[config.mk]
export PLATFORM = asap7
export DESIGN_NAME = regfile_dump_unit
export DESIGN_NICKNAME = d
export VERILOG_FILES = /design/src/rtl/regfile_dump_unit.sv
export SDC_FILE = /design/constraint.sdc
export NUM_CORES = 1
export LEC_CHECK = 0
export BUFFER_PORTS_ARGS = -buffer_cell BUFx4_ASAP7_75t_R
export CAP_MARGIN = 0
export CORE_MARGIN = 1
export CORE_UTILIZATION = 55
export CORNER = TC
export CTS_BUF_LIST = BUFx4_ASAP7_75t_R
export DETAILED_ROUTE_END_ITERATION = 10
export PLACE_DENSITY = 0.89
export SKIP_LAST_GASP = 1
export SYNTH_ARGS = -nofsm -noshare
export SYNTH_HDL_FRONTEND = slang
export SYNTH_SLANG_ARGS = --single-unit
export TNS_END_PERCENT = 100
[constraint.sdc]
# times in ps, capacitances in fF
create_clock -name clk -period 539 [get_ports clk]
set_input_delay 26.95 -clock clk [delete_from_list [all_inputs] [get_ports clk]]
set_output_delay 26.95 -clock clk [all_outputs]
set_load 5 [all_outputs]
[src/rtl/regfile_dump_unit.sv]
`default_nettype none
// ============================================================================
// Module   : regfile_dump_unit
// Purpose  : Debug snapshot streamer for the MIPS core. On an explicit start
//            pulse or on automatic halt detection (PC unchanged for
//            HALT_CYCLES consecutive cycles) it emits one PC record followed
//            by one record per architectural register over a valid/ready
//            stream, reading the register file via a dedicated read port.
// Ports    : clk, rst_n              - clock, asynchronous active-low reset
//            start                   - single-cycle dump request
//            auto_en                 - enables halt-triggered dumps
//            pc_in                   - current PC from the core
//            rf_raddr / rf_rdata     - register-file read port (combinational)
//            out_valid / out_ready   - record handshake
//            out_is_pc, out_idx,
//            out_data, out_last      - record payload and framing
//            busy                    - dump in progress
//            done                    - one-cycle completion pulse
// Revision : 1.0 - initial release
// ============================================================================
module regfile_dump_unit #(
    parameter int DATA_W      = 32,
    parameter int NREG        = 32,
    parameter int ADDR_W      = 5,
    parameter int HALT_CYCLES = 4
) (
    input  logic              clk,
    input  logic              rst_n,
    input  logic              start,
    input  logic              auto_en,
    input  logic [DATA_W-1:0] pc_in,
    output logic [ADDR_W-1:0] rf_raddr,
    input  logic [DATA_W-1:0] rf_rdata,
    output logic              out_valid,
    input  logic              out_ready,
    output logic              out_is_pc,
    output logic [ADDR_W-1:0] out_idx,
    output logic [DATA_W-1:0] out_data,
    output logic              out_last,
    output logic              busy,
    output logic              done
);

    // Halt counter must be able to hold HALT_CYCLES itself (it saturates there).
    localparam int               c_cnt_w    = $clog2(HALT_CYCLES + 1);
    localparam logic [c_cnt_w-1:0] c_halt_max = c_cnt_w'(HALT_CYCLES);
    localparam logic [c_cnt_w-1:0] c_halt_pre = c_cnt_w'(HALT_CYCLES - 1);
    localparam logic [ADDR_W-1:0]  c_last_idx = ADDR_W'(NREG - 1);

    typedef enum logic [2:0] {
        S_IDLE    = 3'd0,
        S_SEND_PC = 3'd1,
        S_FETCH   = 3'd2,
        S_SEND    = 3'd3,
        S_DONE    = 3'd4
    } state_t;

    state_t              state_q;
    logic [ADDR_W-1:0]   rf_raddr_q;
    logic                out_valid_q;
    logic                out_is_pc_q;
    logic [ADDR_W-1:0]   out_idx_q;
    logic [DATA_W-1:0]   out_data_q;
    logic                out_last_q;
    logic                busy_q;
    logic                done_q;

    // ------------------------------------------------------------------
    // Halt detection
    // ------------------------------------------------------------------
    logic [DATA_W-1:0]   pc_prev_q;
    logic [c_cnt_w-1:0]  stable_cnt_q;
    logic [c_cnt_w-1:0]  stable_cnt_d;
    logic                w_pc_same;
    logic                w_halt_fire;
    logic                w_trigger;

    always_comb begin
        w_pc_same    = (pc_in == pc_prev_q);
        stable_cnt_d = '0;
        if (w_pc_same) begin
            if (stable_cnt_q == c_halt_max) begin
                stable_cnt_d = stable_cnt_q;
            end else begin
                stable_cnt_d = stable_cnt_q + 1'b1;
            end
        end
    end

    // Fires only on the edge where the counter steps from HALT_CYCLES-1 to
    // HALT_CYCLES. Once saturated it cannot fire again until a PC change
    // clears the counter, which gives the one-shot / re-arm behaviour.
    assign w_halt_fire = auto_en && w_pc_same && (stable_cnt_q == c_halt_pre);
    assign w_trigger   = start || w_halt_fire;

    always_ff @(posedge clk or negedge rst_n) begin
        if (!rst_n) begin
            pc_prev_q    <= '0;
            stable_cnt_q <= '0;
        end else begin
            pc_prev_q    <= pc_in;
            stable_cnt_q <= stable_cnt_d;
        end
    end

    // ------------------------------------------------------------------
    // Dump sequencer with registered outputs
    // ------------------------------------------------------------------
    always_ff @(posedge clk or negedge rst_n) begin
        if (!rst_n) begin
            state_q     <= S_IDLE;
            rf_raddr_q  <= '0;
            out_valid_q <= 1'b0;
            out_is_pc_q <= 1'b0;
            out_idx_q   <= '0;
            out_data_q  <= '0;
            out_last_q  <= 1'b0;
            busy_q      <= 1'b0;
            done_q      <= 1'b0;
        end else begin
            done_q <= 1'b0;
            case (state_q)
                S_IDLE: begin
                    // Start and halt arriving together collapse into one dump.
                    if (w_trigger) begin
                        out_data_q  <= pc_in;
                        out_is_pc_q <= 1'b1;
                        out_idx_q   <= '0;
                        out_last_q  <= 1'b0;
                        out_valid_q <= 1'b1;
                        rf_raddr_q  <= '0;
                        busy_q      <= 1'b1;
                        state_q     <= S_SEND_PC;
                    end
                end
                S_SEND_PC: begin
                    if (out_ready) begin
                        out_valid_q <= 1'b0;
                        rf_raddr_q  <= '0;
                        state_q     <= S_FETCH;
                    end
                end
                S_FETCH: begin
                    // rf_raddr_q is held for this whole cycle so the
                    // combinational read data is settled at the edge.
                    out_data_q  <= rf_rdata;
                    out_idx_q   <= rf_raddr_q;
                    out_is_pc_q <= 1'b0;
                    out_last_q  <= (rf_raddr_q == c_last_idx);
                    out_valid_q <= 1'b1;
                    state_q     <= S_SEND;
                end
                S_SEND: begin
                    if (out_ready) begin
                        out_valid_q <= 1'b0;
                        if (out_last_q) begin
                            out_last_q <= 1'b0;
                            busy_q     <= 1'b0;
                            done_q     <= 1'b1;
                            rf_raddr_q <= '0;
                            state_q    <= S_DONE;
                        end else begin
                            rf_raddr_q <= rf_raddr_q + 1'b1;
                            state_q    <= S_FETCH;
                        end
                    end
                end
                S_DONE: begin
                    // Triggers seen here are dropped, not queued.
                    state_q <= S_IDLE;
                end
                default: begin
                    state_q <= S_IDLE;
                end
            endcase
        end
    end

    assign rf_raddr  = rf_raddr_q;
    assign out_valid = out_valid_q;
    assign out_is_pc = out_is_pc_q;
    assign out_idx   = out_idx_q;
    assign out_data  = out_data_q;
    assign out_last  = out_last_q;
    assign busy      = busy_q;
    assign done      = done_q;

endmodule
`default_nettype wire

======== Word-level counts from Yosys, hierarchy flattened ========
Index checks and enable logic that the tools add are counted.
cells by class
  reductions and logical operators ........ 16
  $add $sub $neg .......................... 2
  muxes and demuxes ....................... 27
  eq/ne operators ......................... 13
operators by type and width
  kind                 number
  $pmux 32 s2          1
  $eq 32x32->1         1
  $mux 32              1
  $mux 5               4
  $mux 3               6
  $pmux 5 s3           1
  $pmux 3 s4           1
  $ne 2x2->1 const B   5
  $pmux 5 s2           1
  $eq 3x2->1 const B   3
  $reduce_and 3->1     3
  $reduce_bool 3->1    3
  $mux 1               8
  $reduce_and 4->1     2
  $pmux 1 s3           2
  $add 5x1->5 const B  1
  $eq 5x5->1 const B   1
  $pmux 1 s2           2
  $reduce_bool 2->1    2
  $add 3x1->3 const B  1
  $eq 3x1->1 const B   1
  $eq 3x3->1 const B   1
  $logic_not 3->1      1
  $logic_and 1x1->1    2
  other kinds (4)      4
storage, ports and cells
  logic and storage cells ................. 69
  input port bits ......................... 69
  output and inout bits ................... 47
  bits in registers ....................... 85

======== Longest topological paths before layout ========
Gate-level depths: netlist of run 1.
  depth after elaboration ................. 6
  depth in mapped cells ................... 9

======== Worst setup path after synthesis of run 1 ========
No wires, ideal clock.
  kind .................................... reg-to-reg
  start point ............................. reg pc_prev_q[14]
  end point ............................... reg out_data_q[0], in the netlist out_data[0]
  arrival time ............................ 302.8 ps
  slack ................................... 207.7 ps
  library setup time ...................... 28.5 ps
  cell stages (with the launch flop) ...... 10
  path through ............................ DFFASRHQNx1 > XNOR2x2 > OR4x1 > OR2x2 > OR5x1 > AO21x1 > BUFx3 > BUFx6f > BUFx6f > AOI22x1
on the way
  longest elaborated chain between the ends .. 6
RTL lines
  what                            line  text
  from (decl)                     71    logic [DATA_W-1:0] pc_prev_q;
  from (signal assigned)          101   pc_prev_q <= pc_in;
  $eq 32x32->1                    79    w_pc_same = (pc_in == pc_prev_q);
  $logic_and 1x1->1 (2 in a row)  93    assign w_halt_fire = auto_en && w_pc_same && (stable_cnt_q == c_halt_pre);
  $logic_or 1x1->1                94    assign w_trigger = start || w_halt_fire;
  $ne 2x2->1 (no line)            --
  $reduce_and 2->1 (no line)      --
  to (signal assigned)            126   out_data_q <= pc_in;
  to (signal assigned)            146   out_data_q <= rf_rdata;
  to (decl)                       63    logic [DATA_W-1:0] out_data_q;
No other way between the ends.
A chain may end at the register's enable or synchronous reset.

======== Worst setup path after layout of run 1 ========
  start point ............................. reg state_q[2]
  end point ............................... reg out_idx_q[2], in the netlist out_idx[2]
on the way
  longest elaborated chain between the ends .. 3
  elaborated cells on any way between the ends .. 6
  those cells by class .................... 2 x eq/ne; 1 x mux; 3 x reduce/logical
RTL lines
  what                                                       line  text
  from (decl)                                                58    state_t state_q;
  from (signal assigned)                                     111   state_q <= S_IDLE;
  from (signal assigned)                                     133   state_q <= S_SEND_PC;
  from (signal assigned)                                     140   state_q <= S_FETCH;
  $eq 3x2->1 or $logic_not 3->1 (tied branches)              122   case (state_q)
  $reduce_bool 2->1 (no line) or $ne 2x2->1 (tied branches)  --
  $reduce_and 2->1 (no line)                                 --
  to (signal assigned)                                       147   out_idx_q <= rf_raddr_q;
  to (decl)                                                  62    logic [ADDR_W-1:0] out_idx_q;
Several ways; a longest one is shown, not always the timed one.

==> summary.md, run 1 <==
| Metric | Value |
|---|---|
| CP max FO | between 40 and 50 |
| Post-layout nets | 738 |
| CTS Sinks | 85 |
| Worst Setup Start Kind | register |
| Final hold slack | -0.373 ps |
| Sw frac | a little over two fifths |
| Setup_tns | 0 ps |
| Layout cell share with drive strength beyond 1 | between 40% and 50% |
| Achievable Freq | 2.54 GHz |
| Worst-margin pin slew | 235 ps |
| Clock Tree Root | BUFx4 |
| First-pass GRT wire length | 2380 microns |
| Seq cells post-synth | 85 |
| M3 WL | around 750 microns |
| Die Width | 12.8 microns |
| Comb pwr share | 49.9% |
| HPWL after detailed placement | 980 microns |
| Ant diodes | 0 |
| Warnings, synthesis | 1 |
| Pre-Repair DR Iteration Count | 4 |
| Status | finished with violations |
| DR iter-0 viols | 183 |
| Final setup violating endpoints | 0 |
| Area Overhead vs Synth | 35.2% |
| CTS clk-pin slew, worst paths | between 20 and 30 ps |
| Distinct cell type count after synthesis | 28 |
| RSZ-0062 raised after global routing | no |
| Max layer used | M5 |
| Number of port buffers | 115 |
| Dominant cell type by area after synthesis | DFFASRHQNx1 |
| Skew final | 3.89 ps |
| Register Area | between 30 and 40 sq um |
| Count leader, synth | INVx1 |
| CTS Buf Count | 9 |
| Worst IR Drop VDD | 5.47 mV |
| Synth top cells by count | INVx1 (88), DFFASRHQNx1 (85), NAND2x1 (44), OA211x2 (35), AOI22x1 (32) |
| Synth async-reset ratio | 100% |
| I/O Pins | 116 |
| Final WL | 1450 microns |
| DRT M2 WL | 437 microns |
| Grt ovf | 0 |
| Vias in the first global route | slightly below 5k |
| NetSw | 0.316 mW |
| Crit path arrival time | 441 ps |
| Fillers | 476 |
| Starting Density | 56.5% |
| Row cnt | 39 |
| GP Congestion | 0.557 |
| Fin util | 76.4% |
| Total Routing Usage GR | 11.3% |
| Placed cell count | 670 |
| Final Hold Viols | 1 |
| CTS tree | done |
| Post-CTS sizing | 0 |
| Total power | 0.751 mW |
| Die H | 12.8 microns |
| Via density per instance | around 6.6 |
| Clock Path Buffers | 2 |
| Cell Area, Synth | about 64 sq um |
| H-Tree Depth | 3 |
| Seq pwr share | 36.7% |
| PwrDens | 8730 nW/um^2 |
| Worst rel slew slack | 26.6% |
| WL M4 | between 150 and 200 microns |
| Die ar. | roughly 160 sq um |
| Total of max-cap violations | 0 |
| Syn Inst Count | slightly above 400 |
| Main synth FF type | DFFASRHQNx1 |
| Average size of a mapped cell | 0.154 sq um |
| Required time worst endpoint | 586 ps |
| Crit Path Class | reg -> reg |
| Crit. End Element | register |
| Post-route DRC violation count | 0 |
| Failing checks | negative hold slack |
| Lkg Pwr | roughly 60 nW |
| Total number of vias | 4941 |
| Seq/Total Area, Yosys | 50.7% |
| Crit share post-route | 73.1% |
| Area contributors post-synth | DFFASRHQNx1 (51%), AOI22x1 (7.3%), OA211x2 (6.4%) |
| Post-synth top area share | 50.7% |
| Hold Path Class | in -> async |
| Clock latency on the worst-skew pair | around 64 ps |
| Wirelength per Cell | ~1.9 microns |
| Core Region | 113 sq um |
| Pint | between 0.4 and 0.5 mW |
| Clock share of power | 13.5% |
| Final slew viol count | 0 |
| Clock period minus worst slack | 394 ps |
| DRT antenna net count | 0 |
| Largest net degree at the start of global routing | 86 |
| Multi-input combinational cell area | around 25 sq um |
| Fin cells | ~750 |
-- routing by layer --
layer / track usage (%) / vias up
M1: - / 1783
M2: 23.9 / 2621
M3: 24.0 / 464
M4: 3.55 / 73
M5: 3.96 / 0
M6: 0 / 0
M7: 0 / -
-- cell families (layout without fill, tap and decap cells) --
| kind of cell | Yosys count | in the layout | synth area share [%] |
|---|---|---|---|
| other | 1 | 85 | 0.0688 |
| and+or+nand+nor | 91 | 91 | 13.6 |
| DFF | 85 | 85 | 50.7 |
| AOI/OAI and AO/OA | 89 | 89 | 17.6 |
| buffers and inverters | 113 | 290 | 9.26 |
| xor gates and xnor gates | 34 | 34 | 8.76 |
-- what timing repair did --
action / in CTS / in global routing
endpoints found under the hold margin: 34 / 7
hold buffers: 65 / 1
setup buffers: 0 / 0
-- sequential cells by signal, summed over array words and instances (netlist names) --
register	cells
out_last	1
rf_raddr	5
state_q	3
out_is_pc	1
done	1
pc_prev_q	32
out_data	32
out_valid	1
out_idx	5
stable_cnt_q	3
busy	1
-- layout make-up --
type | instances | area share [%]
clock buffer | 9 | 1.07
clock inverter | 7 | 0.610
multi-input combinational | 214 | 29.6
tie | 85 | 4.32
inverter | 88 | 4.47
tap | 78 | 2.64
timing repair buffer | 186 | 19.8
sequential | 85 | 37.5
-- path summary, 6_finish.rpt --
check | cells after the start | startpoint | end | slack (ps)
min | 2 | rst_n | out_data[23] | -0.4
max in group asynchronous | 2 | rst_n | out_idx[0] | 472
min reg2reg | 1 | out_data[7] | out_data[7] | 56
max reg2reg | 5 | state_q[2] | out_idx[2] | 145
min in group clk | 3 | pc_in[31] | pc_prev_q[31] | 5
max | 5 | state_q[2] | out_idx[2] | 145
-- cell usage in the layout, fill, tap and decap left out --
master / instances
INVx1: 88
OA211x2: 35
AND4x1: 12
AOI211x1: 2
INVx2: 2
NAND2x2: 1
NAND3x1: 3
INVx4: 1
NAND2x1: 44
OAI21x1: 3
OR2x2: 3
DFFASRHQNx1: 85
TIEHIx1: 85
AO21x1: 5
AOI22x1: 32
OR5x1: 1
BUFx4: 124
INVx3: 3
INVx5: 1
BUFx3: 4
NOR2x1: 3
OR4x1: 5
AND2x2: 4
AO32x1: 9
XNOR2x1: 8
AND5x1: 5
AND3x1: 6
BUFx6f: 1
XOR2x2: 17
BUFx2: 66
OA21x2: 2
XNOR2x2: 9
AO21x2: 1
OR3x1: 4
-- stage by stage --
| stage | area, sq um | setup WS, ps | hold WS, ps |
|---|---|---|---|
| detailed placement | 79.8 | 150 | 41.9 |
| CTS | 85.9 | 147 | 0.235 |
| global route | 86.0 | 131 | 0.234 |
| finish | 86.0 | 145 | -0.373 |
| floorplan | 67.3 | 208 | 5.79 |
| global placement | 79.8 | 157 | 41.8 |
-- critical path, stage by stage, from the launching register on --
cell         delay [ps]
DFFASRHQNx1          92
AND2x2               78
AND3x1               42
AO21x2               67
BUFx6f               51
AO32x1               37
-- power groups by stage --
| stage | combinational (mW) | sequential (mW) | clock [mW] |
|---|---|---|---|
| 2_1_floorplan | 0.260 | 0.272 | 0 |
| 3_3_place_gp | 0.359 | 0.278 | 0 |
| 3_5_place_dp | 0.364 | 0.279 | 0 |
| 4_1_cts | 0.373 | 0.274 | 0.102 |
| 5_1_grt | 0.390 | 0.278 | 0.107 |
| 6_report | 0.374 | 0.275 | 0.101 |
Power figures use the tool's default switching activity.
==> run 2, diff against run 1 <==
==> constraint.sdc (replaced) <==
# times in ps, capacitances in fF
create_clock -name clk -period 400 [get_ports clk]
set_input_delay 20 -clock clk [delete_from_list [all_inputs] [get_ports clk]]
set_output_delay 20 -clock clk [all_outputs]
set_load 5 [all_outputs]
==> summary.md, run 2 (synthesis gave the netlist of run 1 again) <==
| Metric | Value |
|---|---|
| Status | finished clean |
| Seq pwr share | 36.6% |
| Fin cells | between 700 and 800 |
| Number of port buffers | 115 |
| Skew final | 4.82 ps |
| Pre-Repair DR Iteration Count | 4 |
| CTS tree | done |
| Slowest-stage cell, CP | DFFASRHQNx1 |
| CTS Sinks | 85 |
| Clock share of power | 12.6% |
| Clock Tree Root | BUFx4 |
| DRT antenna net count | 0 |
| Register Area | 32.2 sq um |
| Area Overhead vs Synth | 38.9% |
| Setup bufs post-CTS | 0 |
| Die H | ~13 microns |
| Total Routing Usage GR | 11.3% |
| Clock latency on the worst-skew pair | 64 ps |
| H-Tree Depth | 3 |
| Worst rel slew slack | just under 30% |
| CP Cell Sequence | XNOR2x2 > OR4x1 > OR2x2 > OR5x1 > AO21x2 > BUFx3 > AOI22x1 |
| Placed cell count | 671 |
| Die Width | 12.8 microns |
| I/O Pins | 116 |
| CTS clk-pin slew, worst paths | 25 ps |
| Crit Path Class | reg -> reg |
| Commonest non-fill, non-tap cell in the layout | BUFx4 |
| Crit share post-route | 88.2% |
| Reg2Reg Depth | 7 |
| HPWL after detailed placement | 976 microns |
| GP Congestion | approximately 0.56 |
| NetSw | 0.414 mW |
| Fillers | 452 |
| Pint | 0.592 mW |
| Final hold slack | around 2.2 ps |
| Commonest cells after routing, fill and taps aside | BUFx4 (125), BUFx2 (101), INVx1 (88) |
| Die ar. | 163 sq um |
| Post-route DRC violation count | 0 |
| Sw frac | 41.2% |
| Core Region | around 110 sq um |
| DR iter-0 viols | 125 |
| Setup slack at placement | 59.6 ps |
| First-pass GRT wire length | 2370 microns |
| Layout cell share with drive strength beyond 1 | roughly 43% |
| Multi-input combinational cell area | ~25 sq um |
| Total number of vias | 5066 |
| Crit-path max cell delay | 63 ps |
| Wirelength per Cell | 1.89 microns |
| Largest net degree at the start of global routing | 86 |
| Starting Density | 56.5% |
| Clock Path Buffers | 2 |
| Hold Path Class | in -> reg |
| Total of max-cap violations | 0 |
| Row cnt | 39 |
| Final slew viol count | 0 |
| CP max FO | 23 |
| Post-layout nets | 774 |
| Worst Setup Start Kind | register |
| Crit path arrival time | 397 ps |
| Grt ovf | 0 |
| Final setup violating endpoints | 0 |
| Ant diodes | 0 |
| PwrDens | 11400 nW/um^2 |
| Via density per instance | 6.45 |
| Final WS setup | 47.2 ps |
| Hold Crit Depth | 4 |
| CTS Buf Count | 9 |
| Clock period minus worst slack | 353 ps |
| Total power | about 1.0 mW |
| Achievable Freq | roughly 2.8 GHz |
| Worst IR Drop VDD | 7.15 mV |
| RSZ-0062 raised after global routing | no |
| Worst-margin pin slew | between 200 and 250 ps |
| Required time worst endpoint | 444 ps |
| Setup_tns | 0 ps |
| Final Hold Viols | 0 |
| Vias in the first global route | 4941 |
| Final WL | 1480 microns |
| Crit. End Element | register |
| Comb pwr share | around 51% |
| Lkg Pwr | 62.3 nW |
## run 2: cell types whose count changed in the layout (fill, tap and decap cells not counted)
cell	delta
BUFx6f	-1
INVx5	-1
INVx3	-3
BUFx4	+1
BUFx2	+35
BUFx3	+2
## run 2: area by class of cell
type / count / share of cell area (%)
Clock buffer: 10 / 1.15
Tie cell: 85 / 4.21
Multi-Input combinational cell: 214 / 28.8
Inverter: 88 / 4.35
Sequential cell: 85 / 36.5
Clock inverter: 3 / 0.231
Timing Repair Buffer: 222 / 22.2
Tap cell: 78 / 2.57
## run 2: worst max-delay path: cells and delay by family, from the launching register on
kind / cells / cell delay (ps)
simple gates: 3 / 114
flops: 1 / 63
buf+inv: 1 / 44
compound gates: 2 / 61
xor+xnor: 1 / 37
## run 2: what timing repair did
| action | CTS | global route |
|---|---|---|
| gates resized for setup | 0 | 0 |
| hold buffers | 89 | 12 |
| hold endpoints to repair | 73 | 12 |
| setup endpoints to repair | 0 | 0 |
## run 2: path summary, 6_finish.rpt
check                                   start            to  slack (ps)
worst max-delay path            pc_prev_q[14]  out_data[29]          47
worst min-delay path             rf_rdata[24]  out_data[24]           2
worst max register to register  pc_prev_q[14]  out_data[29]          47
worst min register to register    out_data[7]   out_data[7]          56
max in group asynchronous               rst_n   rf_raddr[2]         345
min in group asynchronous               rst_n  out_data[23]           3
## run 2: per-layer routing
layer / vias to the layer above / wire length [microns] / track usage (%)
M1: 1854 / - / -
M2: 2707 / 444 / 23.2
M3: 428 / 773 / 24.0
M4: 77 / 192 / 3.52
M5: 0 / 73 / 4.84
M6: 0 / 0 / 0
M7: - / 0 / 0
## run 2: through the flow
| stage | area [sq um] | util (%) |
|---|---|---|
| final | 88.4 | 78.5 |
| after global routing | 88.4 | 78.5 |
| after CTS | 87.5 | 77.7 |
| after detailed placement | 79.8 | 70.9 |
| after global placement | 79.8 | 70.9 |
| after floorplan | 67.3 | - |
## run 2: power by group through the flow
stage	clock network [mW]	logic [mW]	registers (mW)
floorplan	0	0.350	0.367
global placement	0	0.486	0.373
detailed placement	0	0.493	0.375
CTS	0.126	0.508	0.368
global route	0.135	0.531	0.373
finish	0.127	0.511	0.369
